## src/rtl/uart_rx_word.sv

```systemverilog
// 8N1 UART receiver with mid-bit sampling.
// Received bytes are packed four at a time into a 32-bit word that is handed off with valid/ready.
module uart_rx_word #(
  parameter int FREQ = 12000000,
  parameter int BAUD = 9600
) (
  input  logic        clk,
  input  logic        nrst,
  input  logic        rxd,
  output logic [7:0]  byte_data,
  output logic        byte_valid,
  output logic [31:0] word_data,
  output logic        word_valid,
  input  logic        word_ready,
  output logic        frame_err,
  output logic        overrun,
  output logic        busy
);

  localparam int LIM  = FREQ / BAUD;
  localparam int HALF = LIM / 2;
  localparam int CW   = $clog2(LIM);
  localparam logic [CW-1:0] LIM_M1  = CW'(LIM - 1);
  localparam logic [CW-1:0] HALF_M1 = CW'(HALF - 1);
  localparam logic [CW-1:0] T_ONE   = CW'(1);

  typedef enum logic [2:0] {IDLE, START, DATA, STOP, WAIT_IDLE} state_t;

  state_t        state;
  logic [CW-1:0] timer;
  logic [2:0]    bit_idx;
  logic [7:0]    shreg;
  logic [31:0]   word_sr;
  logic [1:0]    byte_idx;
  logic          rx_m, rx_s, rx_prev;

  always_ff @(posedge clk or negedge nrst) begin
    if (!nrst) begin
      rx_m    <= 1'b1;
      rx_s    <= 1'b1;
      rx_prev <= 1'b1;
    end else begin
      rx_m    <= rxd;
      rx_s    <= rx_m;
      rx_prev <= rx_s;
    end
  end

  always_ff @(posedge clk or negedge nrst) begin
    if (!nrst) begin
      state      <= IDLE;
      timer      <= '0;
      bit_idx    <= '0;
      shreg      <= '0;
      word_sr    <= '0;
      byte_idx   <= '0;
      byte_data  <= '0;
      byte_valid <= 1'b0;
      word_data  <= '0;
      word_valid <= 1'b0;
      frame_err  <= 1'b0;
      overrun    <= 1'b0;
      busy       <= 1'b0;
    end else begin
      byte_valid <= 1'b0;
      frame_err  <= 1'b0;
      overrun    <= 1'b0;
      // A load on the 4th byte later in this block overrides this clear
      if (word_valid && word_ready)
        word_valid <= 1'b0;

      case (state)
        IDLE: begin
          if (rx_prev && !rx_s) begin
            state <= START;
            timer <= '0;
            busy  <= 1'b1;
          end
        end
        START: begin
          if (timer == HALF_M1) begin
            if (!rx_s) begin
              state   <= DATA;
              timer   <= '0;
              bit_idx <= '0;
            end else begin
              state <= IDLE;
              busy  <= 1'b0;
            end
          end else begin
            timer <= timer + T_ONE;
          end
        end
        DATA: begin
          if (timer == LIM_M1) begin
            shreg   <= {rx_s, shreg[7:1]};
            timer   <= '0;
            bit_idx <= bit_idx + 3'd1;
            if (bit_idx == 3'd7)
              state <= STOP;
          end else begin
            timer <= timer + T_ONE;
          end
        end
        STOP: begin
          if (timer == LIM_M1) begin
            timer <= '0;
            if (rx_s) begin
              byte_data  <= shreg;
              byte_valid <= 1'b1;
              word_sr    <= {shreg, word_sr[31:8]};
              byte_idx   <= byte_idx + 2'd1;
              if (byte_idx == 2'd3) begin
                if (!word_valid || word_ready) begin
                  word_data  <= {shreg, word_sr[31:8]};
                  word_valid <= 1'b1;
                end else begin
                  overrun <= 1'b1;
                end
              end
              state <= IDLE;
              busy  <= 1'b0;
            end else begin
              frame_err <= 1'b1;
              state     <= WAIT_IDLE;
            end
          end else begin
            timer <= timer + T_ONE;
          end
        end
        WAIT_IDLE: begin
          // Line must stay high for a full bit time; any low restarts the count
          if (!rx_s) begin
            timer <= '0;
          end else if (timer == LIM_M1) begin
            timer <= '0;
            state <= IDLE;
            busy  <= 1'b0;
          end else begin
            timer <= timer + T_ONE;
          end
        end
        default: begin
          state <= IDLE;
          busy  <= 1'b0;
        end
      endcase
    end
  end

endmodule

```

## config.mk

```make
export PLATFORM = asap7
export DESIGN_NAME = uart_rx_word
export DESIGN_NICKNAME = d
export VERILOG_FILES = /design/src/rtl/uart_rx_word.sv
export SDC_FILE = /design/constraint.sdc
export NUM_CORES = 1
export LEC_CHECK = 0
export BUFFER_PORTS_ARGS = -buffer_cell BUFx2_ASAP7_75t_R
export CORE_UTILIZATION = 45
export CORNER = WC
export CTS_CLUSTER_DIAMETER = 25
export DETAILED_ROUTE_END_ITERATION = 10
export GPL_TIMING_DRIVEN = 0
export HOLD_SLACK_MARGIN = 15.0
export PLACE_DENSITY = 0.64
export SYNTH_ARGS = -nofsm -noshare
export SYNTH_HDL_FRONTEND = slang
export SYNTH_SLANG_ARGS = --single-unit
export TNS_END_PERCENT = 5
```

## constraint.sdc

```tcl
# times in ps, capacitances in fF
create_clock -name clk -period 590 [get_ports clk]
set_clock_uncertainty 20 [all_clocks]
set_input_delay 0 -clock clk [delete_from_list [all_inputs] [get_ports clk]]
set_output_delay 0 -clock clk [all_outputs]
set_load 2 [all_outputs]
```

## asap7_excerpts/config.mk

```make
# Some lines of asap7/config.mk
# A value set with ?= is a default, which the design's own settings replace.
export DONT_USE_CELLS          = *x1p*_ASAP7* *xp*_ASAP7*
export DONT_USE_CELLS          += SDF* ICG*
export IO_PLACER_H             ?= M4
export IO_PLACER_V             ?= M5
export MIN_ROUTING_LAYER       ?= M2
export MIN_CLK_ROUTING_LAYER   ?= M4
export MAX_ROUTING_LAYER       ?= M7
```

## asap7_excerpts/tech.lef

```lef
# Some lines of asap7/lef/asap7_tech_1x_201209.lef
LAYER M2
  TYPE ROUTING ;
  DIRECTION HORIZONTAL ;
  WIDTH 0.018 ;
  PITCH 0.045 0.036 ;
END M2
LAYER M3
  TYPE ROUTING ;
  DIRECTION VERTICAL ;
  PITCH 0.036 ;
  WIDTH 0.018 ;
END M3
LAYER M4
  TYPE ROUTING ;
  DIRECTION HORIZONTAL ;
  PITCH 0.048 ;
  WIDTH 0.024 ;
END M4
LAYER M5
  TYPE ROUTING ;
  DIRECTION VERTICAL ;
  PITCH 0.048 ;
  WIDTH 0.024 ;
END M5
LAYER M6
  TYPE ROUTING ;
  DIRECTION HORIZONTAL ;
  PITCH 0.064 ;
  WIDTH 0.032 ;
END M6
LAYER M7
  TYPE ROUTING ;
  DIRECTION VERTICAL ;
  PITCH 0.064 ;
  WIDTH 0.032 ;
  TYPE ROUTING ;
  DIRECTION VERTICAL ;
END M7
# Some lines of asap7/lef/asap7sc7p5t_28_R_1x_220121a.lef
SITE asap7sc7p5t
  CLASS CORE ;
  SIZE 0.054 BY 0.270 ;
END asap7sc7p5t
```

## asap7_excerpts/setRC.tcl

```tcl
# Some lines of asap7/setRC.tcl
# kohm/um and fF/um, for estimates until the routed wires are extracted.
set_layer_rc -layer M2 -resistance 4.62311E-02 -capacitance 1.84542E-01
set_layer_rc -layer M3 -resistance 3.63251E-02 -capacitance 1.53955E-01
set_layer_rc -layer M4 -resistance 2.03083E-02 -capacitance 1.89434E-01
set_layer_rc -layer M5 -resistance 1.93005E-02 -capacitance 1.71593E-01
set_layer_rc -layer M6 -resistance 1.18619E-02 -capacitance 1.76146E-01
set_layer_rc -layer M7 -resistance 1.25311E-02 -capacitance 1.47030E-01
set_wire_rc -signal -resistance 3.23151E-02 -capacitance 1.73323E-01
set_wire_rc -clock -resistance 5.13971E-02 -capacitance 1.44549E-01
```

## asap7_excerpts/cells.lib

```liberty
/* Excerpt of the cell library that the flow read, with its values unchanged. It holds, for a
   selection of cell families, the type with the most total area after synthesis of the first run.
   Some cells of the worst setup path after synthesis of the first run are included. Delay tables
   are given for some arcs of that path. Further tables are examples, with their first few index
   points only. Units and nominal conditions, the same in each file, are given once. Other cells,
   attributes and tables are omitted. */
/* asap7/lib/NLDM/asap7sc7p5t_OA_RVT_SS_nldm_211120.lib.gz */
library (asap7sc7p5t_OA_RVT_SS_nldm_211120) {
  delay_model : table_lookup;
  capacitive_load_unit (1,ff);
  leakage_power_unit : "1pW";
  time_unit : "1ps";
  voltage_unit : "1V";
  nom_temperature : 100;
  nom_voltage : 0.63;
  operating_conditions (PVT_0P63V_100C) {
    process : 1;
    temperature : 100;
    voltage : 0.63;
  }
  power_lut_template (power_template_7x7_x1) {
    variable_1 : input_transition_time;
    variable_2 : total_output_net_capacitance;
  }
  cell (OA21x2_ASAP7_75t_R) {
    area : 0.10206;
    leakage_power () {
      value : 2495.68;
    }
    pin (Y) {
      direction : output;
      function : "(A1 * B) + (A2 * B)";
      internal_power () {
        related_pin : "B";
        when : "(!A1 * A2)";
        rise_power (power_template_7x7_x1) {
          index_1 ("5, 10, 20");
          index_2 ("1.44, 2.88");
          values ( \
            "0.137654, 0.143701", \
            "0.135728, 0.141562", \
            "0.132475, 0.137758" \
          );
        }
      }
    }
    pin (A1) {
      direction : input;
      capacitance : 0.513005;
      rise_capacitance : 0.508331;
      fall_capacitance : 0.513005;
    }
    pin (A2) {
      direction : input;
      capacitance : 0.542924;
      rise_capacitance : 0.542924;
      fall_capacitance : 0.542145;
    }
    pin (B) {
      direction : input;
      capacitance : 0.531608;
      rise_capacitance : 0.531608;
      fall_capacitance : 0.525547;
    }
  }
}
/* asap7/lib/NLDM/asap7sc7p5t_SEQ_RVT_SS_nldm_220123.lib */
library (asap7sc7p5t_SEQ_RVT_SS_nldm_220123) {
  lu_table_template (delay_template_7x7) {
    variable_1 : input_net_transition;
    variable_2 : total_output_net_capacitance;
  }
  power_lut_template (passive_power_template_7x1) {
    variable_1 : input_transition_time;
  }
  cell (DFFASRHQNx1_ASAP7_75t_R) {
    area : 0.37908;
    leakage_power () {
      value : 4004.39;
    }
    pin (QN) {
      direction : output;
      function : "IQN";
      timing () {
        related_pin : "CLK";
        timing_sense : non_unate;
        timing_type : rising_edge;
        cell_rise (delay_template_7x7) {
          index_1 ("5, 10, 20, 40, 80, 160, 320");
          index_2 ("0.72, 1.44, 2.88, 5.76, 11.52, 23.04, 46.08");
          values ( \
            "75.4111, 83.5419, 97.0244, 119.339, 158.132, 232.379, 380.235", \
            "77.2531, 85.3986, 98.8772, 121.191, 159.987, 234.236, 382.081", \
            "80.9714, 89.1247, 102.605, 124.919, 163.711, 237.961, 385.814", \
            "87.9139, 96.0466, 109.524, 131.846, 170.7, 245.036, 392.446", \
            "98.813, 106.946, 120.426, 142.748, 181.592, 255.913, 403.476", \
            "114.235, 122.371, 135.837, 158.144, 196.988, 271.286, 418.959", \
            "135.732, 143.872, 157.338, 179.663, 218.5, 292.651, 440.443" \
          );
        }
      }
    }
    pin (CLK) {
      direction : input;
      capacitance : 0.433982;
      rise_capacitance : 0.433982;
      fall_capacitance : 0.433396;
      internal_power () {
        when : "(!D * !RESETN * !SETN * !QN)";
        rise_power (passive_power_template_7x1) {
          index_1 ("5, 10, 20");
          values ( \
            "0.212268, 0.210696, 0.208206" \
          );
        }
      }
    }
    pin (D) {
      direction : input;
      capacitance : 0.527811;
      rise_capacitance : 0.527811;
      fall_capacitance : 0.521693;
    }
    pin (RESETN) {
      direction : input;
      capacitance : 0.704025;
      rise_capacitance : 0.704025;
      fall_capacitance : 0.701066;
    }
    pin (SETN) {
      direction : input;
      capacitance : 1.02641;
      rise_capacitance : 1.02641;
      fall_capacitance : 1.0259;
    }
    ff (IQN,IQNN) {
      clear : "!SETN";
      clocked_on : "CLK";
      next_state : "!D";
      preset : "!RESETN";
    }
  }
}
/* asap7/lib/NLDM/asap7sc7p5t_SIMPLE_RVT_SS_nldm_211120.lib.gz */
library (asap7sc7p5t_SIMPLE_RVT_SS_nldm_211120) {
  lu_table_template (delay_template_7x7_x1) {
    variable_1 : input_net_transition;
    variable_2 : total_output_net_capacitance;
  }
  cell (NAND2x1_ASAP7_75t_R) {
    area : 0.08748;
    leakage_power () {
      value : 1019.9;
    }
    pin (Y) {
      direction : output;
      function : "(!A) + (!B)";
    }
    pin (A) {
      direction : input;
      capacitance : 0.924899;
      rise_capacitance : 0.924899;
      fall_capacitance : 0.89242;
    }
    pin (B) {
      direction : input;
      capacitance : 0.924444;
      rise_capacitance : 0.924352;
      fall_capacitance : 0.924444;
    }
  }
  cell (OR2x2_ASAP7_75t_R) {
    area : 0.08748;
    pin (Y) {
      direction : output;
      function : "(A) + (B)";
      timing () {
        related_pin : "B";
        timing_sense : positive_unate;
        timing_type : combinational;
        cell_fall (delay_template_7x7_x1) {
          index_1 ("5, 10, 20, 40, 80, 160, 320");
          index_2 ("1.44, 2.88, 5.76, 11.52, 23.04, 46.08, 92.16");
          values ( \
            "34.7275, 39.9326, 48.5445, 63.5951, 92.0088, 148.013, 259.644", \
            "35.9717, 41.1937, 49.8034, 64.8681, 93.2879, 149.302, 260.933", \
            "38.7949, 44.0292, 52.6406, 67.7275, 96.1593, 152.161, 263.814", \
            "45.0362, 50.2291, 58.7949, 73.7992, 102.232, 158.231, 269.898", \
            "54.9314, 60.3567, 69.2034, 84.3822, 112.741, 168.696, 280.325", \
            "68.0099, 73.7412, 82.8681, 98.4139, 127.151, 182.829, 294.345", \
            "84.452, 90.7767, 100.509, 116.217, 145.016, 201.208, 313.146" \
          );
        }
      }
    }
    pin (A) {
      direction : input;
      capacitance : 0.473034;
      rise_capacitance : 0.464643;
      fall_capacitance : 0.473034;
    }
    pin (B) {
      direction : input;
      capacitance : 0.486821;
      rise_capacitance : 0.486821;
      fall_capacitance : 0.485815;
    }
  }
}
```

Yosys cells after proc, flatten, opt, wreduce, memory -nomap -nowiden
Cells that the tools add are included.

storage, ports and cells
  memories kept = 0
  register bits = 107
  RAM bits = 0
  latch bits = 0
  memory bits (read-only) = 0
  bits of input ports = 4

operators by class
  $lt $le $gt $ge = 0
  equality and inequality tests = 17
  reductions and logical operators = 16
  bitwise operators = 1
  multipliers = 0
  divide/modulo/power cells = 0
  shift-type cells = 0
  $add $sub $neg = 3
  muxes and demuxes = 44

operators with widths
  kind                   count
  $mux 11                5
  $pmux 11 s4            1
  $mux 3                 11
  $mux 1                 23
  $ne 2x2->1 const B     8
  $pmux 3 s5             1
  $add 11x1->11 const B  1
  $eq 11x10->1 const B   1
  $eq 11x11->1 const B   1
  $reduce_and 7->1       1
  $eq 3x2->1 const B     2
  $eq 3x3->1 const B     2
  $pmux 3 s2             1
  $reduce_and 3->1       2
  $reduce_and 6->1       1
  $pmux 1 s5             1
  $reduce_and 5->1       1
  $reduce_and 4->1       1
  $reduce_bool 4->1      1
  $add 3x1->3 const B    1
  $eq 3x1->1 const B     1
  $logic_not 3->1        1
  $ne 3x3->1 const B     1
  $add 2x1->2 const B    1
  9 further kinds        11

Depth between registers and ports, before layout
Gate-level depths: netlist of the first run.

  depth in word-level cells = 7
  depth in mapped cells = 8

Worst setup path before layout of the first run
No wires, ideal clock.

  path type = register -> register
  start = register timer[4]
  end = register word_sr[22]
  slack = 95.0 ps
  required time = 535.9 ps
  stages on the path, launching flop included = 9
  data arrival time = 440.9 ps
  path through = DFFASRHQNx1 -> INVx2 -> OR4x1 -> OR3x1 -> OR2x2 -> BUFx3 -> BUFx3 -> NAND2x1 -> OA21x2

between the ends
  cells in the longest elaborated chain, start to end = 2

ends and longest elaborated chain
  what                        line  source
  from (decl)                 30    logic [CW-1:0] timer;
  from (signal assigned)      91    timer <= timer + T_ONE;
  from (signal assigned)      102   timer <= timer + T_ONE;
  from (signal assigned)      128   timer <= timer + T_ONE;
  $eq 11x11->1                106   if (timer == LIM_M1) begin
  $reduce_and 3->1 (no line)  -
  to (signal assigned)        111   word_sr <= {shreg, word_sr[31:8]};
  to (decl)                   33    logic [31:0] word_sr;

Every way passes these cells.
A chain may end at the register's enable or synchronous reset.

Final worst setup path of the first run
  start = register timer[4]
  end = register byte_data[5]

between the ends
  cells in the longest elaborated chain, start to end = 2

ends and longest elaborated chain
  what                        line  source
  $eq 11x11->1                106
  $reduce_and 3->1 (no line)  -
  to (signal assigned)        109   byte_data <= shreg;
  to (decl)                   10    output logic [7:0] byte_data,

Every way passes these cells.

Use of the excerpt's cells after synthesis of the first run
cells by type
  cell type                      count  total area (µm²)
  DFFASRHQNx1                    91     34.496
  OA21x2                         50     5.103
  NAND2x1                        54     4.724
  OR2x2                          5      0.437
  types not in the excerpt (29)  209    17.540
  total                          409    62.300

Cell delays on the worst setup path before layout of the first run
No wires, ideal clock.

start of the path
  path type = register -> register
  clock arrival at the launching flip-flop = 0.0 ps

arc by arc
  cell type    timing arc  edge in and out  input slew (ps)  fanout  load capacitance (fF)  arc delay (ps)
  DFFASRHQNx1  CLK->QN     rise->rise       0.0              6       4.98                   111.5
  INVx2        A->Y        rise->fall       90.4             2       1.41                   23.9
  OR4x1        B->Y        fall->fall       26.2             4       2.36                   70.2
  OR3x1        A->Y        fall->fall       39.9             5       3.15                   64.7
  OR2x2        B->Y        fall->fall       42.4             1       0.59                   42.6
  BUFx3        A->Y        fall->fall       13.8             8       4.65                   34.7
  BUFx3        A->Y        fall->fall       22.9             10      6.19                   40.9
  NAND2x1      B->Y        fall->rise       27.8             1       0.53                   18.3
  OA21x2       B->Y        rise->rise       30.4             1       0.53                   34.2

end of the path
  data arrival time = 440.9 ps
  required time = 535.9 ps
  slack = 95.0 ps

==> results of run 1 <==
==> stage by stage <==
stage / cells / worst slack (ps) / cell area, µm²
finish: 668 / 51.7 / 76.1
global route: 668 / 30.4 / 76.1
detailed placement: 635 / 56.2 / 72.9
floorplan: 499 / 95.0 / 66.2
global placement: 633 / 58.9 / 72.2
CTS: 668 / 49.6 / 76.1
==> worst paths after layout <==
check | cells after the start | slack, ps | endpoint | start
setup / recovery | 6 | 52 | byte_data[5] | timer[4]
hold / removal | 6 | 24 | overrun | nrst
setup reg to reg | 6 | 52 | byte_data[5] | timer[4]
hold reg to reg | 1 | 47 | rx_s | rx_m
max in group asynchronous | 7 | 377 | rx_m | nrst
min in group clk | 8 | 29 | overrun | word_ready
==> routing by layer <==
metal	GRT usage (%)	part of all wire (%)	vias up
M1	-	-	1553
M2	16.0	39	2255
M3	14.9	52	171
M4	1.88	5.8	43
M5	2.96	3.3	0
M6	0	0	0
M7	0	0	-
==> layout make-up <==
class,count,area [µm²]
tie cells,91,3.98
plain buffers,26,2.32
repair buffers,67,5.41
clock inverters,4,0.569
fillers,739,59.9
flip-flops and latches,91,34.5
clock buffers,12,1.40
inverters,59,2.61
well taps,86,2.51
multi-input cells,232,22.8
==> repair_timing <==
action | CTS | global route
endpoints found under the hold margin | 102 | 0
endpoints found under the setup margin | 0 | 0
hold buffers | 17 | 0
==> power groups by stage <==
stage | clock network [µW] | registers (µW) | logic, µW
after floorplan | 0 | 114 | 74.4
after global placement | 0 | 115 | 87.4
after detailed placement | 0 | 115 | 89.9
after CTS | 87.8 | 112 | 91.5
after global routing | 92.0 | 113 | 96.5
final | 86.4 | 112 | 90.7
==> synthesized netlist by cell type, types with 2 or more instances <==
cell	count	share of area, %
AOI21x1_ASAP7_75t_R	18	3.4
BUFx2_ASAP7_75t_R	15	1.8
BUFx6f_ASAP7_75t_R	3	0.70
BUFx4f_ASAP7_75t_R	3	0.56
AND3x1_ASAP7_75t_R	7	0.98
OR2x2_ASAP7_75t_R	5	0.70
DFFASRHQNx1_ASAP7_75t_R	91	55
NAND2x1_ASAP7_75t_R	54	7.6
OR5x1_ASAP7_75t_R	3	0.56
AND3x2_ASAP7_75t_R	6	0.98
INVx1_ASAP7_75t_R	57	4.0
AND4x1_ASAP7_75t_R	5	0.82
OR3x1_ASAP7_75t_R	20	2.8
INVx2_ASAP7_75t_R	2	0.19
XNOR2x2_ASAP7_75t_R	2	0.51
OA21x2_ASAP7_75t_R	50	8.2
NOR3x1_ASAP7_75t_R	2	0.51
AND2x2_ASAP7_75t_R	21	2.9
OAI21x1_ASAP7_75t_R	5	0.94
AND5x1_ASAP7_75t_R	2	0.37
OR4x1_ASAP7_75t_R	6	0.98
BUFx3_ASAP7_75t_R	5	0.70
NOR2x1_ASAP7_75t_R	10	1.4
AO21x1_ASAP7_75t_R	7	0.98
XOR2x2_ASAP7_75t_R	2	0.51
==> cell usage in the layout, fill, tap and decap left out, drive strengths merged <==
master | netlist | final
BUF | 26 | 105
DFFASRHQN | 91 | 91
TIEHI | 1 | 91
INV | 59 | 62
NAND2 | 54 | 54
OA21 | 50 | 50
AND2 | 22 | 22
OR3 | 21 | 21
AOI21 | 18 | 18
AND3 | 13 | 13
NOR2 | 10 | 10
AO21 | 8 | 8
OR4 | 6 | 6
AND4 | 5 | 5
OAI21 | 5 | 5
OR2 | 5 | 5
OR5 | 3 | 3
NOR3 | 2 | 2
AND5 | 2 | 2
XNOR2 | 2 | 2
XOR2 | 2 | 2
OA211 | 1 | 1
AO32 | 1 | 1
AO22 | 1 | 1
AOI221 | 1 | 1
CKINVDC | 0 | 1
==> logic make-up after synthesis <==
group                  synth area share (%)
flip-flops                             55.4
buffers and inverters                  7.91
XOR/XNOR                               1.03
AO/OA/AOI/OAI                          14.6
AND/OR/NAND/NOR                        21.1
other                                0.0702
==> flip-flops by register name, summed over array words and instances (netlist names) <==
| name | flops |
|---|---|
| bit_idx | 3 |
| word_data | 32 |
| state | 3 |
| shreg | 8 |
| timer | 11 |
| rx_s | 1 |
| byte_idx | 2 |
| rx_m | 1 |
| word_sr | 16 |
| busy | 1 |
| word_valid | 1 |
| byte_data | 8 |
| byte_valid | 1 |
| rx_prev | 1 |
| frame_err | 1 |
| overrun | 1 |
==> worst max-delay path: stages, from the launching register on <==
cell and delay [ps]:
DFFASRHQNx1_ASAP7_75t_R 131, INVx2_ASAP7_75t_R 27, OR4x1_ASAP7_75t_R 77, OR3x1_ASAP7_75t_R 72, NOR2x1_ASAP7_75t_R 58, BUFx2_ASAP7_75t_R 79
OA21x2_ASAP7_75t_R 48
==> flow_summary_export.csv, run 1 <==
group,metric,value,unit
layout,number_of_diodes,0,
power,internal_power,182,µW
sta,achievable-frequency,1860,MHz
route,routed-wl-m4,63,µm
route,drt-pass1-iter-count,4,
power,pwr-share-clk,29.9,%
route,m3_wirelength,556,µm
floorplan,floorplan.die_area,190,µm²
clocking,ctsResizeCount,0,
global_routing,grt_pass1_vias,3765,
sta,setup_repair_after_global_routing_missed_its_margin,"false",
global_routing,grt_use_total,7.28,%
power,p_per_area,3800,mW/mm²
floorplan,std_cell_rows,43,
power,vdd_drop_max,0.00225,V
layout,drive_above_1_share,34.5,%
flow_run,drv.max_cap_violation_count,0,
worst_hold_path,path_category_of_the_worst_min_delay_check,"in -> async",
sta,timing.final.max_slew_violations,0,
route,drcViolationCount,0,
global_routing,wire_length_of_the_first_global_routing_pass,1800,µm
sta,fin_setup_tns,0,ps
route,detail_route.wl_per_cell,1.61,µm
yosys,synth-main-ff-cell,"DFFASRHQNx1_ASAP7_75t_R",
yosys,synth_area,62.3,µm²
clocking,post-cts-setup-buffer-count,0,
sta,final-hold-violation-count,0,
placement,port-buffer-count,48,
clocking,clockBufferDepth,2,
clocking,latest_clock_arrival_within_the_worst_skew_pair,96,ps
clocking,cts_tree,"done",
yosys,ys_types,33,
clocking,numClockSinks,91,
run_status,status,"finished, final reports clean",
route,m2_length,421,µm
yosys,postSynthAreaPerCell,0.152,µm²
worst_setup_path,path_max_fanout,10,
layout,syn2layout_area_growth,22.2,%
worst_setup_path,path_class,"reg -> reg",
power,power_switching,106,µW
sta,setup-violations-final,0,
layout,postLayoutCoreUtil,56.0,%
clocking,cts-buffers-inserted,9,
power,power.share.combinational,31.4,%
global_routing,grt_start_max_net_pins,39,
yosys,synth.yosys.seq_area_share,55.4,%
floorplan,die_boundary_width,13.8,µm
yosys,synth.ff_latch_count,91,
worst_setup_path,critical_path_arrival,588,ps
placement,gp_routability_congestion,0.532,
clocking,htree_num_levels,3,
clocking,clk_root_buffer_cell,"BUFx4_ASAP7_75t_R",
yosys,synthesis.yosys.warnings,1,
layout,layout.nets,581,
route,total_wire_length,1080,µm
sta,max_slew.worst_pin.slew,173,ps
floorplan,die_height,13.8,µm
sta,finalCritPeriodShare,91.2,%
yosys,postSynthCellCount,409,
placement,dp.final_hpwl,786,µm
clocking,clk_transition_reported_paths,41,ps
route,detailroute.via_count,4022,
power,pwr-share-seq,38.8,%
worst_setup_path,setup.worst_path.start_class,"flip-flop",
power,power_leakage,0.791,µW
worst_setup_path,cp_data_required_time,640,ps
sta,final_worst_hold_slack,23.6,ps
power,power.total,289,µW
global_routing,grt-ovfl-total,0,
route,vias_per_cell,6.02,
worst_setup_path,endpoint_kind,"flip-flop",
sta,min_period,538,ps
floorplan,io_pins,49,
yosys,synth-async-reset-ratio,100,%
route,initialDrtViolationCount,75,
floorplan,start_util,45.8,%
floorplan,placeableCoreArea,136,µm²
route,antenna_violating_nets_post_route,0,
sta,slew_headroom,45.9,%
power,power_switching_share,36.7,%
No activity file was read; power rests on OpenSTA's default activity.
==> run 2, diff against run 1 <==
clock period = 540 ps   (was 590 ps; I/O delays follow)
==> flow_summary_export.csv, run 2 (synthesis results as in run 1) <==
group,metric,value,unit
clocking,cts_tree,"done",
route,drt-pass1-iter-count,3,
flow_run,drv.max_cap_violation_count,0,
global_routing,wire_length_of_the_first_global_routing_pass,1810,µm
route,antenna_violating_nets_post_route,0,
route,routed-wl-m4,66,µm
sta,timing.final.max_slew_violations,0,
sta,max_slew.worst_pin.slew,175,ps
global_routing,grt-ovfl-total,0,
worst_setup_path,path_max_fanout,10,
route,vias_per_cell,6.06,
route,total_wire_length,1080,µm
clocking,cts-buffers-inserted,9,
clocking,numClockSinks,91,
sta,finalCritPeriodShare,97.1,%
placement,gp_routability_congestion,0.532,
layout,layout_top_registers,"word_data: 32 flops, word_sr: 16 flops, timer: 11 flops",
sta,achievable-frequency,1910,MHz
clocking,latest_clock_arrival_within_the_worst_skew_pair,96,ps
floorplan,floorplan.die_area,190,µm²
route,detail_route.wl_per_cell,1.62,µm
clocking,clockBufferDepth,2,
power,vdd_drop_max,0.00247,V
worst_setup_path,critical_path_arrival,572,ps
global_routing,grt_start_max_net_pins,39,
layout,fillers,738,
floorplan,die_boundary_width,13.8,µm
clocking,clk_transition_reported_paths,42,ps
placement,dp.final_hpwl,786,µm
route,highest_layer,"M5",
sta,fin_setup_tns,0,ps
placement,port-buffer-count,48,
power,power_leakage,0.800,µW
layout,number_of_diodes,0,
route,m2_length,421,µm
route,m3_wirelength,559,µm
worst_setup_path,endpoint_kind,"flip-flop",
sta,slew_headroom,45.3,%
power,power.total,317,µW
layout,drive_above_1_share,35.2,%
worst_setup_path,path_class,"reg -> reg",
worst_setup_path,setup.worst_path.start_class,"flip-flop",
layout,postLayoutCoreUtil,56.2,%
power,p_per_area,4140,mW/mm²
floorplan,start_util,45.8,%
sta,setup-violations-final,0,
clocking,clk_root_buffer_cell,"BUFx4_ASAP7_75t_R",
route,detailroute.via_count,4063,
layout,syn2layout_area_growth,22.7,%
floorplan,io_pins,49,
layout,top_register,"word_data",
floorplan,placeableCoreArea,136,µm²
route,drcViolationCount,0,
clocking,htree_num_levels,3,
route,initialDrtViolationCount,67,
floorplan,die_height,13.8,µm
layout,layout.nets,584,
worst_setup_path,cp_data_required_time,587,ps
global_routing,grt_use_total,7.30,%
sta,setup_repair_after_global_routing_missed_its_margin,"false",
sta,final-hold-violation-count,0,
run_status,status,"finished, final reports clean",
global_routing,grt_pass1_vias,3776,
worst_hold_path,path_category_of_the_worst_min_delay_check,"in -> async",
layout,mostFrequentLayoutCells,"DFFASRHQNx1_ASAP7_75t_R (91), TIEHIx1_ASAP7_75t_R (91), BUFx2_ASAP7_75t_R (81)",
floorplan,std_cell_rows,43,
layout,largest_register_ff_count,32,
sta,min_period,525,ps
sta,final_worst_hold_slack,23.7,ps
[run 2: cell count changes in the layout (fill, tap and decap cells not counted)]
cell / delta
AND4x2_ASAP7_75t_R: +2
BUFx3_ASAP7_75t_R: +1
AND4x1_ASAP7_75t_R: -2
BUFx2_ASAP7_75t_R: +1
BUFx4f_ASAP7_75t_R: +1
[run 2: path summary, 6_finish.rpt]
kind | slack (ps) | startpoint | depth (start not counted) | to
max | 15 | timer[1] | 7 | word_data[23]
min | 24 | nrst | 6 | overrun
max reg2reg | 15 | timer[1] | 7 | word_data[23]
min reg2reg | 47 | rx_m | 1 | rx_s
max in group asynchronous | 328 | nrst | 7 | rx_m
min in group clk | 29 | word_ready | 8 | overrun
[run 2: what timing repair did]
action,in CTS,in global routing
endpoints found under the hold margin,102,0
hold buffers,17,0
setup buffers,3,0
pin swaps,0,1
endpoints found under the setup margin,2,48
gates resized for setup,0,4
[run 2: report_power, final]
group	leakage [µW]	switching, µW	internal (µW)
clock	0.0301	54.2	40.4
combinational	0.581	55.3	43.9
sequential	0.189	7.11	115
total	0.800	117	199
[run 2: metal layers]
metal  up-vias  track usage (%)
M1        1559                -
M2        2287             16.0
M3         175             15.0
M4          42             1.88
M5           0             2.96
M6           0                0
M7           -                0
[run 2: critical path: stages (launching register included)]
cell	delay, ps
DFFASRHQNx1_ASAP7_75t_R	114
AND4x2_ASAP7_75t_R	80
NAND2x1_ASAP7_75t_R	29
OR5x1_ASAP7_75t_R	89
NOR2x1_ASAP7_75t_R	32
BUFx6f_ASAP7_75t_R	45
BUFx4f_ASAP7_75t_R	42
OA21x2_ASAP7_75t_R	37
[run 2: cell type report]
cell class | count | area (µm²) | area share, %
Inverter | 59 | 2.61 | 3.41
Timing Repair Buffer | 70 | 5.64 | 7.38
Tap cell | 86 | 2.51 | 3.28
Clock buffer | 12 | 1.40 | 1.83
Buffer | 26 | 2.36 | 3.09
Tie cell | 91 | 3.98 | 5.21
Sequential cell | 91 | 34.5 | 45.1
Multi-Input combinational cell | 232 | 22.9 | 29.9
Clock inverter | 4 | 0.569 | 0.744
[run 2: per-stage QoR]
step / cells / setup WS, ps / area (µm²)
after floorplan: 499 / 45.0 / 66.2
after global placement: 633 / 8.89 / 72.2
after detailed placement: 635 / 6.17 / 72.9
after CTS: 671 / 7.40 / 76.4
after global routing: 671 / 0.331 / 76.4
final: 671 / 15.4 / 76.4
==> run 3, diff against run 2 <==
PLACE_DENSITY = 0.67   (was 0.64)
clock period = 443 ps   (was 540 ps; I/O delays follow)
==> flow_summary_export.csv, run 3 (synthesis results as in run 1) <==
group,metric,value,unit
run_status,status,"finished with violations",
run_status,violations,"setup timing",
power,power_leakage,0.945,µW
sta,slew_headroom,51.6,%
clocking,clk_transition_reported_paths,41,ps
worst_setup_path,path_max_fanout,6,
floorplan,std_cell_rows,43,
sta,fin_ws,-41.3,ps
route,detailroute.via_count,4225,
route,drcViolationCount,0,
global_routing,grt_pass1_vias,4023,
clocking,cts_tree,"done",
route,detail_route.wl_per_cell,1.59,µm
route,initialDrtViolationCount,77,
layout,sequential_cell_area,34.5,µm²
floorplan,start_util,45.8,%
worst_setup_path,cp_data_required_time,490,ps
layout,syn2layout_area_growth,30.1,%
worst_setup_path,critical_path_arrival,532,ps
sta,timing.final.max_slew_violations,0,
route,vias_per_cell,5.98,
route,antenna_violating_nets_post_route,0,
clocking,cts-buffers-inserted,9,
floorplan,placeableCoreArea,136,µm²
layout,postLayoutCoreUtil,59.6,%
layout,final_common_cell,"BUFx2_ASAP7_75t_R",
worst_setup_path,setup.worst_path.start_class,"flip-flop",
layout,layout_top_registers,"word_data: 32 flops, word_sr: 16 flops, timer: 11 flops",
layout,top_register,"word_data",
placement,dp.final_hpwl,774,µm
route,drt-pass1-iter-count,3,
clocking,clk_root_buffer_cell,"BUFx4_ASAP7_75t_R",
power,vdd_drop_max,0.00341,V
power,power.total,419,µW
floorplan,die_height,13.8,µm
layout,largest_register_ff_count,32,
route,total_wire_length,1120,µm
placement,number_of_instances_in_the_placed_design,635,
clocking,latest_clock_arrival_within_the_worst_skew_pair,95,ps
worst_setup_path,path_class,"reg -> reg",
layout,mostFrequentLayoutCells,"BUFx2_ASAP7_75t_R (102), DFFASRHQNx1_ASAP7_75t_R (91), TIEHIx1_ASAP7_75t_R (91)",
worst_hold_path,path_category_of_the_worst_min_delay_check,"in -> async",
layout,fillers,736,
placement,port-buffer-count,48,
flow_run,drv.max_cap_violation_count,0,
floorplan,io_pins,49,
clocking,htree_num_levels,3,
sta,final-hold-violation-count,0,
global_routing,grt_start_max_net_pins,40,
global_routing,wire_length_of_the_first_global_routing_pass,1880,µm
worst_setup_path,endpoint_kind,"flip-flop",
sta,setup-violations-final,71,
sta,finalCritPeriodShare,109,%
sta,fin_setup_tns,-1931,ps
clocking,clockBufferDepth,2,
layout,number_of_diodes,0,
placement,gp_routability_congestion,0.539,
layout,drive_above_1_share,40.4,%
sta,achievable-frequency,2060,MHz
layout,multi_input_comb_area,23.5,µm²
global_routing,grt_use_total,7.62,%
global_routing,grt-ovfl-total,0,
floorplan,die_boundary_width,13.8,µm
sta,setup_repair_after_global_routing_missed_its_margin,"true",
clocking,numClockSinks,91,
sta,min_period,484,ps
sta,max_slew.worst_pin.slew,155,ps
power,p_per_area,5160,mW/mm²
layout,layoutNonFillerInstCount,707,
floorplan,floorplan.die_area,190,µm²
layout,layout.nets,621,
-- run 3: cell count changes in the layout (fill, tap and decap cells not counted), sizes merged --
| cell | previous run | this run |
|---|---|---|
| BUF | 108 | 144 |
| CKINVDC | 1 | 0 |
| INV | 62 | 63 |
-- run 3: metal layers --
metal	GRT usage, %	routed length (µm)
M7	0	0
M6	0	0
M5	2.68	30
M4	1.78	70
M3	15.7	582
M2	17.2	440
-- run 3: path summary, 6_finish.rpt --
path	slack [ps]	depth (start not counted)	endpoint	from
setup / recovery	-41	6	timer[9]	state[0]
hold / removal	21	6	word_sr[22]	nrst
setup reg to reg	-41	6	timer[9]	state[0]
hold reg to reg	47	1	rx_s	rx_m
max in group asynchronous	237	7	rx_prev	nrst
min in group clk	27	8	overrun	word_ready
-- run 3: critical path, cell delays in order (launching register included) --
cell,delay (ps)
DFFASRHQNx1_ASAP7_75t_R,127
AND2x4_ASAP7_75t_R,50
OA211x2_ASAP7_75t_R,56
OR3x2_ASAP7_75t_R,65
OR4x1_ASAP7_75t_R,63
XNOR2x2_ASAP7_75t_R,47
AND2x2_ASAP7_75t_R,28
-- run 3: cell type report --
| cell class | count | share of cell area (%) |
|---|---|---|
| Buffer | 25 | 4.21 |
| Clock buffer | 11 | 1.64 |
| Clock inverter | 4 | 0.486 |
| Inverter | 59 | 3.26 |
| Multi-Input combinational cell | 232 | 29.0 |
| Sequential cell | 91 | 42.6 |
| Tap cell | 86 | 3.09 |
| Tie cell | 91 | 4.91 |
| Timing Repair Buffer | 108 | 10.8 |
-- run 3: through the flow --
step / area, µm² / hold WS (ps) / setup WS (ps)
floorplan: 66.7 / -62.8 / -40.1
global placement: 72.7 / -13.3 / -76.2
detailed placement: 73.4 / -13.0 / -79.4
CTS: 80.8 / 17.5 / -42.1
global route: 81.1 / 19.9 / -52.8
finish: 81.1 / 20.9 / -41.3
-- run 3: where the power goes --
part	switching [µW]	internal, µW	total (µW)
clock network	65.5	47.9	113
registers	6.77	140	147
logic	79.2	78.0	158
-- run 3: repair_timing --
action / 4_1_cts / 5_1_grt
setup buffers: 35 / 4
cloned: 2 / 0
endpoints found under the hold margin: 102 / 0
pin swaps: 24 / 18
hold buffers: 17 / 0
setup endpoints to repair: 86 / 86
resized for setup: 39 / 1
